<file path="src/rtl/mem_port_arbiter_pkg.sv">
// Shared types and defaults for the cache-to-memory line port arbiter.
package mem_port_arbiter_pkg;
  localparam int ARB_LINE_BITS    = 256;
  localparam int ARB_ADDR_BITS    = 32;
  localparam int ARB_STARVE_LIMIT = 4;
  localparam int LINE_OFS_BITS    = 5;

  typedef enum logic [1:0] {ARB_IDLE, ARB_BUSY, ARB_RELEASE} arb_state_e;
  typedef enum logic [1:0] {OWN_NONE, OWN_IC, OWN_DC}        mem_owner_e;
endpackage

</file>
<file path="src/rtl/mem_port_arbiter.sv">
// Arbitrates the single main-memory line port between IC refills and DC refills/write-backs.
// One transaction at a time; grant held until memory ready, then one release cycle.
module mem_port_arbiter
  import mem_port_arbiter_pkg::*;
#(
  parameter int LINE_BITS    = ARB_LINE_BITS,
  parameter int ADDR_BITS    = ARB_ADDR_BITS,
  parameter int STARVE_LIMIT = ARB_STARVE_LIMIT
) (
  input  logic                 clock,
  input  logic                 reset,
  input  logic [ADDR_BITS-1:0] i_ic_address,
  input  logic                 i_ic_read,
  output logic [LINE_BITS-1:0] o_ic_data,
  output logic                 o_ic_ready,
  input  logic [ADDR_BITS-1:0] i_dc_address,
  input  logic                 i_dc_read,
  input  logic                 i_dc_write,
  input  logic [LINE_BITS-1:0] i_dc_data,
  output logic [LINE_BITS-1:0] o_dc_data,
  output logic                 o_dc_ready,
  output logic [ADDR_BITS-1:0] o_mem_address,
  output logic                 o_mem_read,
  output logic                 o_mem_write,
  output logic [LINE_BITS-1:0] o_mem_data,
  input  logic [LINE_BITS-1:0] i_mem_data,
  input  logic                 i_mem_ready
);
  localparam int SW = $clog2(STARVE_LIMIT + 1);
  localparam logic [ADDR_BITS-1:0] ALIGN_MASK = ~ADDR_BITS'((1 << LINE_OFS_BITS) - 1);

  arb_state_e           state, state_n;
  mem_owner_e           owner;
  logic                 op_wr;
  logic [ADDR_BITS-1:0] lat_addr;
  logic [LINE_BITS-1:0] lat_wdata;
  logic [SW-1:0]        starve;

  logic dc_req, starved, grant_ic, grant_dc, strobe_on, mem_done;

  assign dc_req    = i_dc_read | i_dc_write;
  assign starved   = (starve == SW'(STARVE_LIMIT));
  assign strobe_on = o_mem_read | o_mem_write;
  // Ready only counts once the strobe is actually on the bus.
  assign mem_done  = strobe_on & i_mem_ready;

  always_comb begin
    state_n  = state;
    grant_ic = 1'b0;
    grant_dc = 1'b0;
    case (state)
      ARB_IDLE: begin
        if (i_ic_read && (starved || !dc_req)) grant_ic = 1'b1;
        else if (dc_req)                       grant_dc = 1'b1;
        if (grant_ic || grant_dc) state_n = ARB_BUSY;
      end
      ARB_BUSY:    if (mem_done) state_n = ARB_RELEASE;
      ARB_RELEASE: state_n = ARB_IDLE;
      default:     state_n = ARB_IDLE;
    endcase
  end

  always_ff @(posedge clock or negedge reset) begin
    if (!reset) begin
      state         <= ARB_IDLE;
      owner         <= OWN_NONE;
      op_wr         <= 1'b0;
      lat_addr      <= '0;
      lat_wdata     <= '0;
      starve        <= '0;
      o_ic_data     <= '0;
      o_ic_ready    <= 1'b0;
      o_dc_data     <= '0;
      o_dc_ready    <= 1'b0;
      o_mem_address <= '0;
      o_mem_read    <= 1'b0;
      o_mem_write   <= 1'b0;
      o_mem_data    <= '0;
    end else begin
      state      <= state_n;
      o_ic_ready <= 1'b0;
      o_dc_ready <= 1'b0;
      case (state)
        ARB_IDLE: begin
          if (grant_ic) begin
            owner     <= OWN_IC;
            op_wr     <= 1'b0;
            lat_addr  <= i_ic_address & ALIGN_MASK;
            lat_wdata <= '0;
            starve    <= '0;
          end else if (grant_dc) begin
            // A simultaneous read+write request is served as the write-back.
            owner     <= OWN_DC;
            op_wr     <= i_dc_write;
            lat_addr  <= i_dc_address & ALIGN_MASK;
            lat_wdata <= i_dc_data;
            starve    <= !i_ic_read ? '0 : (starved ? starve : starve + SW'(1));
          end
        end
        ARB_BUSY: begin
          if (mem_done) begin
            o_mem_address <= '0;
            o_mem_read    <= 1'b0;
            o_mem_write   <= 1'b0;
            o_mem_data    <= '0;
            if (owner == OWN_IC) begin
              o_ic_ready <= 1'b1;
              if (!op_wr) o_ic_data <= i_mem_data;
            end else if (owner == OWN_DC) begin
              o_dc_ready <= 1'b1;
              if (!op_wr) o_dc_data <= i_mem_data;
            end
          end else begin
            o_mem_address <= lat_addr;
            o_mem_read    <= !op_wr;
            o_mem_write   <= op_wr;
            o_mem_data    <= op_wr ? lat_wdata : '0;
          end
        end
        ARB_RELEASE: owner <= OWN_NONE;
        default: ;
      endcase
    end
  end
endmodule

</file>
<file path="config.mk">
export PLATFORM = asap7
export DESIGN_NAME = mem_port_arbiter
export DESIGN_NICKNAME = d
export VERILOG_FILES = /design/src/rtl/mem_port_arbiter_pkg.sv /design/src/rtl/mem_port_arbiter.sv
export SDC_FILE = /design/constraint.sdc
export NUM_CORES = 1
export LEC_CHECK = 0
export BUFFER_PORTS_ARGS = -buffer_cell BUFx2_ASAP7_75t_R
export CAP_MARGIN = 25
export CORE_MARGIN = 1
export CORE_UTILIZATION = 28
export CORNER = BC
export DETAILED_ROUTE_END_ITERATION = 6
export GPL_TIMING_DRIVEN = 0
export SYNTH_ARGS = -nofsm -noshare
export SYNTH_HDL_FRONTEND = slang
export SYNTH_SLANG_ARGS = --single-unit
</file>
<file path="constraint.sdc">
# times in ps, capacitances in fF
create_clock -name clock -period 476 [get_ports clock]
set_input_delay 71.4 -clock clock [delete_from_list [all_inputs] [get_ports clock]]
set_output_delay 71.4 -clock clock [all_outputs]
set_load 5 [all_outputs]
</file>
Yosys cells after proc, flatten, opt, wreduce, memory -nomap -nowiden
Index checks and enable logic that the tools add are counted.

Register bits: 1100. Output and inout port bits: 804. Word-level logic and storage cells: 78.

Add/subtract/negate cells: 1. Equality and inequality tests: 9. Mux-type cells: 35. Bitwise logic cells: 5. Reductions and logical operators: 14.

Operators by type and width (count): 256-bit 2-to-1 mux (4); 32-bit 2-to-1 mux (3); 1-bit 2-to-1 mux (18); 3-bit 2-to-1 mux (4); 2-bit 2-to-1 mux (4); 2-bit case mux with 2 select lines (2); 2-bit AND reduction (3); 5-bit AND reduction (1); 2-bit by 1-bit == test with 1-bit output, second input constant (2); 2-bit == test, second input constant (2); 2-bit inequality test, second input constant (2); 4-bit AND reduction (1); 2-bit nonzero test (2); 3-bit by 1-bit adder with 3-bit output, second input constant (1); 3-bit == test, second input constant (1); 3-bit by 2-bit inequality test with 1-bit output, second input constant (1); 3-bit inequality test, second input constant (1); 3-bit AND reduction (1); 1-bit zero test (2); 2-bit zero test (1); 1-bit logical OR (2); 1-bit NOT (2); 1-bit bitwise OR (2); 1-bit bitwise AND (1); 1-bit logical AND (1).

Depth between registers and ports, before layout
Depth after elaboration: 10. Depth in mapped cells: 7. Depth with buffers taken out: 4.

Worst setup path before layout
No wires, ideal clock.

Path kind: in2reg. Start point: input port i_ic_read. End point: register lat_wdata[100]. Setup time: 15.7 ps. Data arrival time: 194.5 ps. Required time: 460.3 ps. Slack: 265.8 ps. Stages on the path: 6. Path buffers: 3. Path through: OR3x1 -> AND2x2 -> BUFx6f -> BUFx3 -> BUFx2 -> OAI22x1.

Longest elaborated chain between the ends: 6.

Ends and longest elaborated chain: start, declared (RTL line mem_port_arbiter.sv:13) `input logic i_ic_read,`; 1-bit logical AND (*) (RTL line mem_port_arbiter.sv:53) `if (i_ic_read && (starved || !dc_req)) grant_ic = 1'b1;`; 1-bit 2-to-1 mux (RTL line mem_port_arbiter.sv:53); 1-bit 2-to-1 mux (2 in series) (RTL line mem_port_arbiter.sv:51) `case (state)`; 2-bit nonzero test (no line); 2-bit AND reduction (no line); end signal, assigned (RTL line mem_port_arbiter.sv:96) `lat_wdata <= i_dc_data;`; end, declared (RTL line mem_port_arbiter.sv:36) `logic [LINE_BITS-1:0] lat_wdata;`.

Mark *: on every way between the ends. The rest lies on a longest branch, timed or not. The select of a mux whose other input is x is not followed. A chain may end at the register's enable or synchronous reset.

==> run_results.csv <==
group,metric,value,unit
sta,finalSetupViolCount,0,
yosys,synth.top_cell.area_share,59.2,%
final_layout,regArea,413,sq um
die,ios,1386,
routing,dr_wl_m4,3740,um
outcome,status,"complete, no violations",
clock_network,clkTransAtPathRegs,14,ps
yosys,synth.distinct_cells,31,
power_and_ir_drop,ir_worst_vdd,5.56,mV
final_layout,finalInstanceArea,957,sq um
sta,fin_worst_skew,10.1,ps
yosys,synth_area,698,sq um
yosys,netlist_instances,4208,
final_layout,diodes,0,
sta,timing.slew.headroom,2.67,%
routing,drc_errors,0,
sta,drv_slew,0,
global_route,overflow,0,
die,die_w,51.9,um
yosys,postSynthAreaPerCell,0.166,sq um
critical_path,worstPathArrival,557,ps
placed_design,port-buffer-count,1370,
routing,vias,57811,
critical_path,rrSetupSlack,210,ps
clock_network,cts.sinks,1090,
final_layout,mostFrequentLayoutCell,"BUFx2",
worst_hold_path,whs_path_depth,2,
final_layout,nFillCells,11573,
placed_design,dp_hpwl,20900,um
routing,via_per_inst,7.15,
placed_design,preCtsSetupSlack,86.8,ps
routing,wl,26000,um
die,die_area,0.00270,sq mm
power_and_ir_drop,cellLeakagePower,420,nW
critical_path,reg2reg_depth,7,
routing,wl_per_cell,3.22,um
clock_network,htree_num_levels,2,
clock_network,postCtsSetupBuffers,0,
die,dieHeight,51.9,um
power_and_ir_drop,power,20.3,mW
final_layout,finalCoreUtilization,38.7,%
clock_network,clock_latency,80,ps
yosys,ys_ff_latch,1090,
critical_path,cp-start-kind,"input pin",
yosys,synth-warning-count,1,
critical_path,regToRegEndpoint,"o_dc_data[23]",
flow_run,max_cap_violations,0,
placed_design,postPlaceCellArea,863,sq um
yosys,ys_seq_area_share,59.2,%
die,rows,184,
critical_path,crit_required,574,ps
worst_hold_path,min_path_type,"in2reg",
critical_path,setup.worst_path.class,"in2async",
clock_network,cts_root_buf,"BUFx16f",
yosys,synth_area_leader_cell,"DFFASRHQNx1",
sta,tightest_slew,311,ps
die,coreArea,0.00248,sq mm
final_layout,num-nets-final,8153,
clock_network,clockBufferDepth,3,
final_layout,syn2layout_area_growth,37.2,%
global_route,grt_max_degree,117,
global_route,grt_pass1_vias,51469,
yosys,async_flop_share,100,%
critical_path,rr_startpoint,"o_mem_write",
clock_network,cts_tree,"built",
critical_path,worstPathMaxFanout,108,
sta,setup_ws,17.0,ps
worst_hold_path,min_from,"i_mem_data[6]",
yosys,netlist_top_cells_area,"DFFASRHQNx1 59%, OAI22x1 11%, INVx1 5.2%",
routing,firstDrtPassIters,4,
global_route,grt_util_all_layers,11.2,%
routing,wl_m2,8090,um
routing,routed-wl-m3,12800,um
sta,fmax,2180,MHz
sta,rsz0062_at_grt,"false",
final_layout,layout_common_cells,"2328 x BUFx2, 1090 x DFFASRHQNx1, 1090 x TIEHIx1",
routing,postRouteAntennaNets,0,
critical_path,cp-end-kind,"async pin",
yosys,synth_ff_type,"DFFASRHQNx1",
die,initial_utilization,28.2,%
global_route,grt_pass1_wl,36100,um
routing,drt_iter0_drc,1324,
final_layout,layout-drive-gt1-share,38.3,%
final_layout,multiInputGateArea,217,sq um
worst_hold_path,hold_end,"o_dc_data[6]",
clock_network,cts_buffers,59,
sta,period_share,96.4,%
power_and_ir_drop,powerDensity,21200,mW/mm^2
sta,hold_viol,0,
sta,finalCriticalPeriod,459,ps
placed_design,routabilityCongestion,0.630,
==> per-layer routing <==
metal	GRT usage (%)	share of wire, %	vias to the layer above
M7	0	0	-
M5	3.41	5.3	10
M2	23.0	31	32542
M4	4.97	14	949
M1	-	-	19396
M3	23.3	49	4914
M6	0.0319	0.035	0
==> registers in the layout (all words and copies together), names as in the netlist <==
signal	flops
lat_addr	27
lat_wdata	256
o_dc_data	256
o_dc_ready	1
o_ic_data	256
o_ic_ready	1
o_mem_address	27
o_mem_data	256
o_mem_read	1
o_mem_write	1
op_wr	1
owner	2
starve	3
state	2
==> how the worst max path moves through the flow <==
| stage | start | endpoint | slack (ps) | depth (start not counted) |
|---|---|---|---|---|
| final | reset | o_ic_data[95] | 17 | 11 |
| after CTS | reset | o_ic_data[39] | 120 | 11 |
| after global routing | reset | o_ic_data[98] | 13 | 11 |
| after floorplan | i_ic_read | lat_wdata[100] | 266 | 6 |
| after detailed placement | reset | o_ic_data[97] | 87 | 7 |
| after global placement | reset | o_ic_data[95] | -1207 | 1 |
==> kinds of logic (layout without fill, tap and decap cells) <==
logic type	after synthesis	after routing	synth area share (%)
buffers and inverters	1175	3493	9.69
other	2	1095	0.0125
AOI/OAI and AO/OA	1348	1348	23.5
and+or+nand+nor	593	593	7.56
DFF	1090	1090	59.2
==> per-stage QoR <==
stage | hold slack [ps] | setup TNS, ps | std cells
2_1_floorplan | 37.1 | 0 | 5301
3_3_place_gp | 38.2 | -1117680 | 7132
3_5_place_dp | 38.3 | 0 | 7143
4_1_cts | 0.104 | 0 | 8078
5_1_grt | 3.64 | 0 | 8080
6_report | 11.1 | 0 | 8080
==> area by class of cell <==
| type | count | area share [%] |
|---|---|---|
| flip-flops and latches | 1090 | 43.2 |
| multi-input cells | 1941 | 22.6 |
| repair buffers | 2209 | 17.2 |
| tie cells | 1095 | 5.00 |
| inverters | 834 | 3.81 |
| plain buffers | 341 | 3.25 |
| clock buffers | 83 | 3.11 |
| well taps | 461 | 1.40 |
| clock inverters | 26 | 0.401 |
==> critical path, stage by stage <==
cell and delay (ps):
BUFx2 10, BUFx2 12, BUFx2 12, BUFx8 15, BUFx2 22, BUFx16f 24
BUFx24 36, BUFx16f 29, BUFx16f 33, BUFx24 46, BUFx16f 28
==> cells in the mapped netlist, types with 4 or more instances <==
cell type    instances
BUFx3              141
INVx1              834
OA21x2               4
AND3x1             259
NOR2x1              29
NAND2x1            261
AO21x1             271
DFFASRHQNx1       1090
OAI22x1            542
AND4x1              27
BUFx4               11
BUFx4f              15
AOI21x1            256
AOI221x1            27
AO21x2             242
BUFx5                7
BUFx2              130
BUFx6f              35
AND2x2               7
==> where the power goes <==
part,internal (mW),switching (mW)
Combinational,3.54,6.40
Sequential,5.73,1.35
Clock,1.94,1.35
==> timing repair <==
| item | 4_1_cts | 5_1_grt |
|---|---|---|
| hold endpoints to repair | 768 | 0 |
| gates resized for setup | 0 | 0 |
| setup endpoints to repair | 0 | 57 |
| hold buffers | 826 | 0 |
(Power assumes the default switching activity.)
